<file path="src/rtl/spi_xfer_ctrl.sv">
// Transfer sequencer for a single-word SPI master: TX/RX word FIFOs, config
// forwarding when the pipe is empty, and a per-transfer watchdog.
//
// state  | meaning
// IDLE   | waiting for a config request or a queued TX word with RX room
// CONFIG | config_req pulse, latched config word presented to the master
// START  | spi_start pulse, din holds the word just popped from TX
// WAIT   | transfer in flight, watchdog counting until spi_finish or timeout

module spi_xfer_ctrl #(
    parameter int SPI_MAX_WIDTH_LOG = 4,
    parameter int FIFO_DEPTH_LOG    = 2,
    parameter int TIMEOUT_LOG       = 12
) (
    input  logic                            clk,
    input  logic                            rst_n,
    input  logic                            cfg_valid,
    output logic                            cfg_ready,
    input  logic [SPI_MAX_WIDTH_LOG+1:0]    cfg_data,
    input  logic                            tx_valid,
    output logic                            tx_ready,
    input  logic [2**SPI_MAX_WIDTH_LOG-1:0] tx_data,
    output logic                            rx_valid,
    input  logic                            rx_ready,
    output logic [2**SPI_MAX_WIDTH_LOG-1:0] rx_data,
    output logic                            config_req,
    output logic [SPI_MAX_WIDTH_LOG+1:0]    config_data,
    output logic                            spi_start,
    output logic [2**SPI_MAX_WIDTH_LOG-1:0] din,
    input  logic                            spi_finish,
    input  logic [2**SPI_MAX_WIDTH_LOG-1:0] dout,
    output logic                            busy,
    output logic                            err,
    input  logic                            err_clr
);

    localparam int W  = 2**SPI_MAX_WIDTH_LOG;
    localparam int D  = 2**FIFO_DEPTH_LOG;
    localparam int PW = FIFO_DEPTH_LOG;
    localparam int CW = FIFO_DEPTH_LOG + 1;
    localparam logic [CW-1:0]          DEPTH     = CW'(D);
    localparam logic [TIMEOUT_LOG-1:0] WDOG_LAST = '1;

    typedef enum logic [1:0] {
        IDLE   = 2'd0,
        CONFIG = 2'd1,
        START  = 2'd2,
        WAIT   = 2'd3
    } state_t;

    state_t state;
    state_t state_nxt;

    logic [W-1:0]           tx_mem [D];
    logic [W-1:0]           rx_mem [D];
    logic [PW-1:0]          tx_wr_ptr;
    logic [PW-1:0]          tx_rd_ptr;
    logic [PW-1:0]          rx_wr_ptr;
    logic [PW-1:0]          rx_rd_ptr;
    logic [CW-1:0]          tx_count;
    logic [CW-1:0]          rx_count;
    logic [TIMEOUT_LOG-1:0] wdog;

    logic cfg_fire;
    logic launch;
    logic timeout;
    logic tx_push;
    logic tx_pop;
    logic rx_push;
    logic rx_pop;

    assign tx_ready  = (tx_count < DEPTH);
    assign rx_valid  = (rx_count != '0);
    assign rx_data   = rx_mem[rx_rd_ptr];
    assign cfg_ready = (state == IDLE) && (tx_count == '0);
    assign busy      = (state != IDLE) || (tx_count != '0);

    assign cfg_fire = cfg_valid && cfg_ready;
    // Launch only with RX room, so a finishing transfer can always be pushed.
    assign launch   = (state == IDLE) && !cfg_fire && (tx_count != '0) && (rx_count < DEPTH);
    assign timeout  = (state == WAIT) && !spi_finish && (wdog == WDOG_LAST);

    assign tx_push = tx_valid && tx_ready;
    assign tx_pop  = launch;
    assign rx_push = (state == WAIT) && spi_finish;
    assign rx_pop  = rx_valid && rx_ready;

    always_ff @(posedge clk) begin
        if (!rst_n) begin
            state <= IDLE;
        end else begin
            state <= state_nxt;
        end
    end

    always_comb begin
        state_nxt  = state;
        config_req = 1'b0;
        spi_start  = 1'b0;
        case (state)
            IDLE: begin
                if (cfg_fire) begin
                    state_nxt = CONFIG;
                end else if (launch) begin
                    state_nxt = START;
                end
            end
            CONFIG: begin
                config_req = 1'b1;
                state_nxt  = IDLE;
            end
            START: begin
                spi_start = 1'b1;
                state_nxt = WAIT;
            end
            WAIT: begin
                if (spi_finish || timeout) begin
                    state_nxt = IDLE;
                end
            end
            default: state_nxt = IDLE;
        endcase
    end

    always_ff @(posedge clk) begin
        if (!rst_n) begin
            tx_wr_ptr <= '0;
            tx_rd_ptr <= '0;
            tx_count  <= '0;
        end else begin
            if (tx_push) begin
                tx_wr_ptr <= tx_wr_ptr + PW'(1);
            end
            if (tx_pop) begin
                tx_rd_ptr <= tx_rd_ptr + PW'(1);
            end
            case ({tx_push, tx_pop})
                2'b10:   tx_count <= tx_count + CW'(1);
                2'b01:   tx_count <= tx_count - CW'(1);
                default: tx_count <= tx_count;
            endcase
        end
    end

    always_ff @(posedge clk) begin
        if (tx_push) begin
            tx_mem[tx_wr_ptr] <= tx_data;
        end
    end

    always_ff @(posedge clk) begin
        if (!rst_n) begin
            rx_wr_ptr <= '0;
            rx_rd_ptr <= '0;
            rx_count  <= '0;
        end else begin
            if (rx_push) begin
                rx_wr_ptr <= rx_wr_ptr + PW'(1);
            end
            if (rx_pop) begin
                rx_rd_ptr <= rx_rd_ptr + PW'(1);
            end
            case ({rx_push, rx_pop})
                2'b10:   rx_count <= rx_count + CW'(1);
                2'b01:   rx_count <= rx_count - CW'(1);
                default: rx_count <= rx_count;
            endcase
        end
    end

    always_ff @(posedge clk) begin
        if (rx_push) begin
            rx_mem[rx_wr_ptr] <= dout;
        end
    end

    always_ff @(posedge clk) begin
        if (!rst_n) begin
            config_data <= '0;
            din         <= '0;
            wdog        <= '0;
            err         <= 1'b0;
        end else begin
            if (cfg_fire) begin
                config_data <= cfg_data;
            end
            if (launch) begin
                din <= tx_mem[tx_rd_ptr];
            end
            if (state == START) begin
                wdog <= '0;
            end else if (state == WAIT) begin
                wdog <= wdog + TIMEOUT_LOG'(1);
            end
            // A timeout in the same cycle as err_clr must still be reported.
            if (timeout) begin
                err <= 1'b1;
            end else if (err_clr) begin
                err <= 1'b0;
            end
        end
    end

endmodule

</file>
<file path="config.mk">
export PLATFORM = asap7
export DESIGN_NAME = spi_xfer_ctrl
export DESIGN_NICKNAME = d
export VERILOG_FILES = /design/src/rtl/spi_xfer_ctrl.sv
export SDC_FILE = /design/constraint.sdc
export NUM_CORES = 1
export LEC_CHECK = 0
export BUFFER_PORTS_ARGS = -buffer_cell BUFx2_ASAP7_75t_R
export CAP_MARGIN = 20
export CORE_ASPECT_RATIO = 0.7
export CORE_UTILIZATION = 60
export CORNER = BC
export DETAILED_ROUTE_END_ITERATION = 6
export PLACE_DENSITY = 0.8
export SETUP_SLACK_MARGIN = 5.0
export SLEW_MARGIN = 20
export SYNTH_ARGS = -nofsm -noshare
export SYNTH_HDL_FRONTEND = slang
export SYNTH_SLANG_ARGS = --single-unit
</file>
<file path="constraint.sdc">
# times in ps, capacitances in fF
create_clock -name clk -period 300 [get_ports clk]
set_input_delay 0 -clock clk [delete_from_list [all_inputs] [get_ports clk]]
set_output_delay 0 -clock clk [all_outputs]
set_load 1 [all_outputs]
</file>
==> flow_summary_export.csv, run 1 <==
group,metric,value,unit
finish,finish.utilization,74.5,%
logic_synthesis,synth_ff_type,"DFFHQNx1",
worst_setup_path,reg2reg_from,"state[1]",
routing,vias,8702,
logic_synthesis,synth-seq-area-share,44.7,%
routing,detail-route-antenna-nets,0,
routing,first_pass_iters,4,
finish,syn_to_final_growth,22.6,%
global_route,track_usage,10.7,%
worst_setup_path,cp_slowest_cell,"OA211x2",
timing,rsz0062_at_grt,"false",
timing,final-setup-viol-count,0,
finish,drive_above_1_share,39.0,%
timing,tightest_slew,153,ps
placed_design,routabilityCongestion,0.544,
routing,drc,0,
timing,slew_headroom,52.1,%
global_route,grt_pass1_vias,8137,
logic_synthesis,syn_area,118,um2
finish,diodes,0,
worst_setup_path,critical_path.top_delay_family,"compound AO/OA/AOI/OAI gates",
global_route,grt_pass1_wl,3.64,mm
worst_setup_path,cp.buffers_inverters,2,
floorplanning,start_util,60.8,%
placed_design,port_buffers,89,
global_route,grt-ovfl-total,0,
worst_setup_path,crit_cells,4,
timing,period_share,85.0,%
clock_tree,cts_buffers,17,
clock_tree,post_cts_resize_count,0,
floorplanning,fp.coreArea,194,um2
worst_setup_path,r2r_slack,79,ps
logic_synthesis,async_reset_ff_share,0,%
floorplanning,rows,43,
worst_setup_path,r2r_cells,5,
routing,wl,2.21,mm
worst_setup_path,cp.arrival,255,ps
worst_setup_path,critPathKind,"register to primary output",
global_route,grt_max_degree,65,
worst_setup_path,crit_end,"rx_data[10]",
worst_setup_path,cp-start-kind,"register",
clock_tree,cts_buffer_depth,2,
clock_tree,clkTransAtPathRegs,16,ps
worst_setup_path,worstReg2RegEnd,"rx_mem[3][13]",
power,total_power,0.00345,W
worst_setup_path,max_stage_delay,49,ps
logic_synthesis,synth_cell_types,33,
status,status,"finished, final reports clean",
timing,slew_violations,0,
job,drv_cap,0,
timing,fmax,3.92,GHz
power,ir_drop,8.33,mV
logic_synthesis,netlist_instances,933,
floorplanning,dieHeight,13.7,um
finish,final_net_count,1251,
logic_synthesis,yosys_register_bits,181,
logic_synthesis,syn-mean-instance-area,0.127,um2
timing,fin_crit,255,ps
routing,viasPerCell,6.67,
floorplanning,io_pins,90,
clock_tree,clk_latency,64,ps
clock_tree,htreeDepth,4,
timing,finClkSkew,4.72,ps
placed_design,place_hpwl,1.29,mm
power,power.density,23800,nW/um2
logic_synthesis,synth_fp_nets,978,
routing,drtIter0Drc,221,
timing,hold_violations,0,
logic_synthesis,synth_warnings,1,
worst_setup_path,path_cells,"BUFx6f -> OA211x2 -> AO21x1 -> BUFx2",
worst_setup_path,cp-end-kind,"primary output",
clock_tree,cts_hold_buf,213,
floorplanning,dieArea,258,um2
routing,post_drt_wl_per_cell,1.70,um
clock_tree,cts-root-buf,"BUFx4",
power,power.leakage,90.0,nW
worst_setup_path,crit_fanout,64,
clock_tree,clock-sinks,181,
clock_tree,cts_setup_buffers,0,
clock_tree,cts_tree,"done",
hold_path,hp-class,"input port to register",
timing,tns,0,ps
worst_setup_path,required,300,ps
floorplanning,die_x,18.8,um
-- worst min path at each step --
stage	from	endpoint	slack [ps]	cells past startpoint
global placement	dout[5]	rx_mem[0][5]	19	2
detailed placement	dout[6]	rx_mem[2][6]	19	2
global route	dout[9]	rx_mem[2][9]	0.1	6
floorplan	tx_data[0]	tx_mem[1][0]	4	1
CTS	dout[9]	rx_mem[2][9]	0.04	6
finish	err_clr	err	1	7
-- worst register-to-register path, delay by kind of cell (launching register included) --
kind / cells / stage delay (ps)
buf+inv: 1 / 34
simple gates: 3 / 99
flops: 1 / 63
compound gates: 1 / 18
-- cells in the final DEF (no fill, tap or decap), types with 3 or more instances in the layout --
cell        n
BUFx2     307
DFFHQNx1  180
AO21x1    138
NOR2x1    114
NAND2x1   109
INVx1     105
OA211x2    56
OA21x2     44
AND3x1     34
OR3x1      25
BUFx10     16
AND2x2     10
OR4x1      10
BUFx3       8
AND4x1      7
OAI21x1     6
AOI21x1     5
INVx6       5
XNOR2x2     4
BUFx12      4
BUFx6f      4
NAND3x1     3
OR2x2       3
-- power breakdown --
| group | internal (W) | total [W] | switching (W) | leakage [nW] |
|---|---|---|---|---|
| combinational | 0.000673 | 0.00117 | 0.000493 | 58.0 |
| sequential | 0.00129 | 0.00146 | 0.000174 | 26.8 |
| clock | 0.000437 | 0.000820 | 0.000383 | 5.16 |
-- kinds of logic after synthesis --
family                    after synthesis  synth area share, %
and+or+nand+nor                       321                 24.4
DFF                                   181                 44.7
buffers and inverters                 170                 8.71
AOI/OAI and AO/OA                     254                 21.2
xor gates and xnor gates                7                0.963
-- per-layer routing --
metal | up-vias | GRT usage (%) | part of all wire (%) | wire length, um
M1 | 3605 | - | - | -
M3 | 462 | 20.0 | 45 | 1010
M5 | 0 | 2.36 | 2.5 | 55
M7 | - | 0 | 0 | 0
M2 | 4567 | 26.8 | 42 | 932
M6 | 0 | 0 | 0 | 0
M4 | 68 | 3.38 | 9.8 | 217
-- cell type report --
| type | instances | area (um2) |
|---|---|---|
| well taps | 86 | 2.51 |
| clock inverters | 11 | 1.90 |
| clock buffers | 21 | 4.30 |
| repair buffers | 319 | 23.7 |
| fillers | 978 | 49.5 |
| inverters | 105 | 4.59 |
| multi-input cells | 582 | 55.1 |
| flip-flops and latches | 181 | 52.8 |
-- state kept, by name (all words and copies together), names as in the netlist, named ones only --
name / flops
tx_wr_ptr: 2
tx_count: 3
rx_count: 3
din: 16
tx_mem: 64
rx_rd_ptr: 2
rx_mem: 64
state: 2
config_data: 6
wdog: 12
tx_rd_ptr: 2
rx_wr_ptr: 2
err: 1
-- through the flow --
step	hold WS, ps	worst slack (ps)	std cells	cell area, um2
finish	1.31	44.9	1305	145
floorplan	3.58	114	933	118
detailed placement	19.5	81.4	1055	123
CTS	0.0420	55.6	1300	144
global route	0.108	43.4	1305	145
global placement	19.3	84.4	1055	123
-- Yosys cell counts (2+ instances only) --
| cell type | count | area share [%] |
|---|---|---|
| AND4x1 | 7 | 0.60 |
| OR3x1 | 25 | 1.9 |
| AO221x1 | 2 | 0.25 |
| AND2x2 | 10 | 0.74 |
| XNOR2x2 | 4 | 0.54 |
| OR5x1 | 2 | 0.20 |
| OR2x2 | 3 | 0.22 |
| NOR2x1 | 114 | 8.4 |
| OAI21x1 | 6 | 0.59 |
| BUFx6f | 8 | 0.99 |
| XOR2x2 | 2 | 0.27 |
| DFFHQNx1 | 181 | 45 |
| NAND3x1 | 3 | 0.41 |
| BUFx3 | 10 | 0.74 |
| BUFx2 | 45 | 2.8 |
| NAND2x1 | 109 | 8.1 |
| AND3x1 | 34 | 2.5 |
| OA21x2 | 44 | 3.8 |
| OR4x1 | 10 | 0.86 |
| AO21x1 | 138 | 10 |
| INVx1 | 105 | 3.9 |
| AOI21x1 | 5 | 0.49 |
| OA211x2 | 56 | 5.5 |
Power figures use the tool's default switching activity.
==> run 2: changes to the inputs <==
Settings changed: PLACE_DENSITY 0.8 to 0.9, SKIP_LAST_GASP from default to 1.
==> flow_summary_export.csv, run 2 (same netlist as run 1, synthesis figures left out) <==
group,metric,value,unit
clock_tree,cts_setup_buffers,0,
placed_design,port_buffers,89,
power,power.density,24400,nW/um2
worst_setup_path,path_cells,"BUFx3 -> INVx1 -> OA211x2 -> AO21x1 -> BUFx2",
floorplanning,rows,43,
finish,syn_to_final_growth,23.4,%
routing,detail-route-antenna-nets,0,
clock_tree,clock-sinks,181,
timing,finClkSkew,4.77,ps
timing,slew_violations,0,
routing,viasPerCell,7.01,
floorplanning,fp.coreArea,194,um2
worst_setup_path,required,300,ps
timing,tns,0,ps
worst_setup_path,max_stage_delay,47,ps
global_route,grt_pass1_vias,8572,
clock_tree,cts_tree,"done",
hold_path,worstHoldEndpoint,"tx_mem[2][9]",
clock_tree,cts_buffers,17,
power,ir_drop,9.46,mV
routing,vias,9166,
worst_setup_path,critPathKind,"register to primary output",
hold_path,hp-class,"input port to register",
hold_path,min_path_cells,6,
clock_tree,cts_buffer_depth,2,
finish,diodes,0,
routing,drtIter0Drc,166,
clock_tree,cts-root-buf,"BUFx4",
timing,fmax,4.00,GHz
placed_design,place_hpwl,1.36,mm
finish,final_net_count,1253,
global_route,grt_max_degree,37,
status,status,"finished, final reports clean",
finish,finish.utilization,75.0,%
global_route,grt-ovfl-total,0,
finish,drive_above_1_share,39.1,%
worst_setup_path,worstReg2RegEnd,"state[1]",
timing,fin_crit,250,ps
timing,period_share,83.3,%
power,power.leakage,91.1,nW
routing,post_drt_wl_per_cell,1.91,um
floorplanning,start_util,60.8,%
global_route,grt_pass1_wl,4.02,mm
clock_tree,cts_hold_buf,217,
worst_setup_path,reg2reg_from,"tx_count[2]",
routing,first_pass_iters,4,
clock_tree,post_cts_resize_count,0,
timing,rsz0062_at_grt,"false",
clock_tree,clkTransAtPathRegs,15,ps
worst_setup_path,cp_slowest_cell,"OA211x2",
routing,drc,0,
clock_tree,clk_latency,66,ps
finish,reg.largest.list,"rx_mem: 64 flops, tx_mem: 64 flops, din: 16 flops",
finish,final_cell_mix,"307 x BUFx2, 180 x DFFHQNx1, 138 x AO21x1",
placed_design,routabilityCongestion,0.539,
floorplanning,die_x,18.8,um
timing,final-setup-viol-count,0,
global_route,track_usage,11.8,%
worst_setup_path,cp.arrival,250,ps
power,total_power,0.00356,W
job,drv_cap,0,
timing,slew_headroom,55.6,%
hold_path,min-delay-start,"tx_data[9]",
routing,wl,2.50,mm
timing,hold_violations,0,
floorplanning,io_pins,90,
worst_setup_path,r2r_cells,5,
timing,tightest_slew,142,ps
finish,final_common_cell,"BUFx2",
clock_tree,htreeDepth,4,
worst_setup_path,crit_fanout,17,
worst_setup_path,r2r_slack,69,ps
floorplanning,dieArea,258,um2
floorplanning,dieHeight,13.7,um
worst_setup_path,cp-start-kind,"register",
worst_setup_path,cp-end-kind,"primary output",
run 2: cell count changes in the layout (fill, tap and decap cells not counted), sizes merged:
cell / change
CKINVDC: +1
BUF: +2
INV: -1
run 2: critical path, delay by kind of cell, from the launching register on:
family | cells | cell delay (ps)
DFF | 1 | 36
buffers and inverters | 3 | 78
AOI/OAI and AO/OA | 2 | 64
run 2: cell type report:
class / instances / area, um2
Tap cell: 86 / 2.51
Clock inverter: 11 / 2.16
Sequential cell: 181 / 52.8
Inverter: 105 / 4.59
Timing Repair Buffer: 321 / 23.8
Multi-Input combinational cell: 582 / 55.1
Clock buffer: 21 / 4.91
Fill cell: 818 / 48.6
run 2: worst max-delay path by stage:
stage                  end  cells after the start  slack, ps
2_1_floorplan      wdog[8]                      5        114
3_3_place_gp   tx_count[0]                      4         87
3_5_place_dp   tx_count[0]                      4         82
4_1_cts        rx_data[15]                      5         53
5_1_grt         rx_data[1]                      5         40
6_report        rx_data[0]                      5         50
run 2: where the power goes:
part | switching (W) | total [W] | leakage (nW) | internal, W
clock network | 0.000410 | 0.000917 | 6.00 | 0.000507
logic | 0.000505 | 0.00117 | 58.3 | 0.000669
registers | 0.000182 | 0.00147 | 26.8 | 0.00129
total | 0.00110 | 0.00356 | 91.1 | 0.00247
run 2: per-layer routing:
layer  part of all wire, %  global-route usage, %  wire, um
M3                      51                   24.7      1280
M6                       0                      0         0
M7                       0                      0         0
M4                      10                   2.78       250
M5                     3.0                   3.20        74
M2                      36                   26.9       894
run 2: stage by stage:
stage	instances	setup WS (ps)	cell area, um2	hold slack, ps
after floorplan	933	114	118	3.58
after global placement	1057	87.4	123	19.3
after detailed placement	1057	81.6	123	19.4
after CTS	1306	53.2	146	0.354
after global routing	1307	40.0	146	0.0812
final	1307	50.0	146	1.25
==> run 3: changes to the inputs <==
Settings changed: CORE_UTILIZATION 60 to 59, PLACE_DENSITY 0.9 to 0.89.
Clock period 300 ps to 240 ps, I/O delays scaled along.
==> flow_summary_export.csv, run 3 (same netlist as run 1, synthesis figures left out) <==
group,metric,value,unit
clock_tree,cts_buffers,17,
global_route,grt_max_degree,65,
routing,highest_layer,"M5",
clock_tree,cts-root-buf,"BUFx4",
timing,fmax,4.21,GHz
timing,hold_violations,0,
finish,final_area,147,um2
finish,diodes,0,
floorplanning,start_util,60.4,%
routing,m3_length,1.18,mm
worst_setup_path,cp-start-kind,"register",
timing,slew_violations,0,
routing,vias,9107,
worst_setup_path,r2r_slack,21,ps
routing,post_drt_wl_per_cell,1.84,um
routing,drtIter0Drc,225,
placed_design,place_hpwl,1.37,mm
hold_path,hp-class,"input port to register",
floorplanning,die_x,18.9,um
routing,first_pass_iters,4,
finish,regArea,52.8,um2
worst_setup_path,crit_fanout,64,
placed_design,port_buffers,89,
finish,multiInputGateArea,55.1,um2
timing,slew_headroom,63.1,%
worst_setup_path,cp.buffers_inverters,2,
clock_tree,clkTransAtPathRegs,14,ps
worst_setup_path,critPathKind,"register to primary output",
finish,final_net_count,1260,
timing,hold_slack,1.79,ps
global_route,grt-ovfl-total,0,
timing,period_share,98.9,%
worst_setup_path,cp-end-kind,"primary output",
clock_tree,clock-sinks,181,
worst_setup_path,required,240,ps
worst_setup_path,cp.arrival,237,ps
worst_setup_path,max_stage_delay,46,ps
floorplanning,dieHeight,13.8,um
placed_design,placed_cell_area,124,um2
floorplanning,rows,43,
global_route,grt_pass1_vias,8207,
finish,syn_to_final_growth,24.6,%
placed_design,dp_slack,31.9,ps
timing,finClkSkew,5.18,ps
finish,reg.largest.list,"rx_mem: 64 flops, tx_mem: 64 flops, din: 16 flops",
floorplanning,io_pins,90,
global_route,track_usage,11.2,%
timing,tightest_slew,118,ps
floorplanning,dieArea,262,um2
routing,wl_m4,240,um
floorplanning,fp.coreArea,196,um2
power,total_power,0.00441,W
worst_setup_path,cp_slowest_cell,"DFFHQNx2",
finish,nFillCells,849,
clock_tree,cts_buffer_depth,2,
worst_setup_path,path_cells,"BUFx12f -> OA211x2 -> AO21x1 -> BUFx2",
clock_tree,htreeDepth,4,
global_route,grt_pass1_wl,3.89,mm
clock_tree,cts_tree,"done",
power,power.density,30000,nW/um2
timing,final-setup-viol-count,0,
finish,final_cell_mix,"307 x BUFx2, 180 x DFFHQNx1, 138 x AO21x1",
timing,fin_crit,237,ps
finish,drive_above_1_share,39.5,%
clock_tree,clk_latency,65,ps
status,status,"finished, final reports clean",
worst_setup_path,critical_path.top_delay_family,"compound AO/OA/AOI/OAI gates",
job,drv_cap,0,
routing,drc,0,
routing,wl,2.42,mm
finish,final_common_cell,"BUFx2",
routing,wl_m2,931,um
power,ir_drop,11.2,mV
placed_design,routabilityCongestion,0.542,
power,power.leakage,91.9,nW
routing,detail-route-antenna-nets,0,
routing,viasPerCell,6.93,
timing,timing.final.ws_setup,2.68,ps
[run 3: changes by cell type in the layout (fill, tap and decap cells not counted)]
cell          previous run  this run
BUFx3                   11        17
CKINVDCx5p33             0         3
CKINVDCx8                1         4
INVx5                    4         1
BUFx12                   1         0
BUFx12f                  0         1
BUFx24                   3         2
CKINVDCx6p67             2         1
INVx3                    0         1
INVx8                    1         0
NOR2x1                 114       113
NOR2x2                   1         2
[run 3: path summary, 6_finish.rpt]
check         startpoint             to  depth (start not counted)
min reg2reg     wdog[11]       wdog[11]                          1
max             register     rx_data[9]                          4
max reg2reg     state[1]   rx_mem[3][6]                          5
min          tx_data[13]  tx_mem[0][13]                          6
[run 3: area by class of cell]
class                           instances  share of cell area (%)
Tap cell                               86                    1.70
Clock buffer                           19                    2.88
Clock inverter                         13                    2.28
Sequential cell                       181                    35.9
Inverter                              105                    3.12
Multi-Input combinational cell        582                    37.4
Timing Repair Buffer                  328                    16.7
[run 3: tightest hold or removal path, delay by kind of cell]
| kind | cells | cell delay, ps |
|---|---|---|
| buffers and inverters | 5 | 62 |
| AOI/OAI and AO/OA | 1 | 16 |
[run 3: report_power, final]
group          switching, W  internal, W  total (W)
clock network      0.000527     0.000561    0.00109
logic              0.000652     0.000847    0.00150
registers          0.000212      0.00161    0.00182
[run 3: what timing repair did]
action / CTS / global route
endpoints found under the setup margin: 0 / 12
setup buffers: 0 / 0
hold endpoints to repair: 179 / 6
gates resized for setup: 0 / 4
hold buffers: 215 / 3
[run 3: metal layers]
metal | vias up | GRT usage [%]
M6 | 0 | 0
M3 | 570 | 22.5
M7 | - | 0
M2 | 4839 | 26.5
M4 | 75 | 2.85
M5 | 0 | 2.60
M1 | 3623 | -
[run 3: per-stage QoR]
stage | utilization (%) | cells | setup TNS [ps]
after floorplan | - | 933 | 0
after global placement | 63.1 | 1064 | 0
after detailed placement | 63.1 | 1064 | 0
after CTS | 75.0 | 1311 | 0
after global routing | 75.2 | 1314 | -3.09
final | 75.2 | 1314 | 0
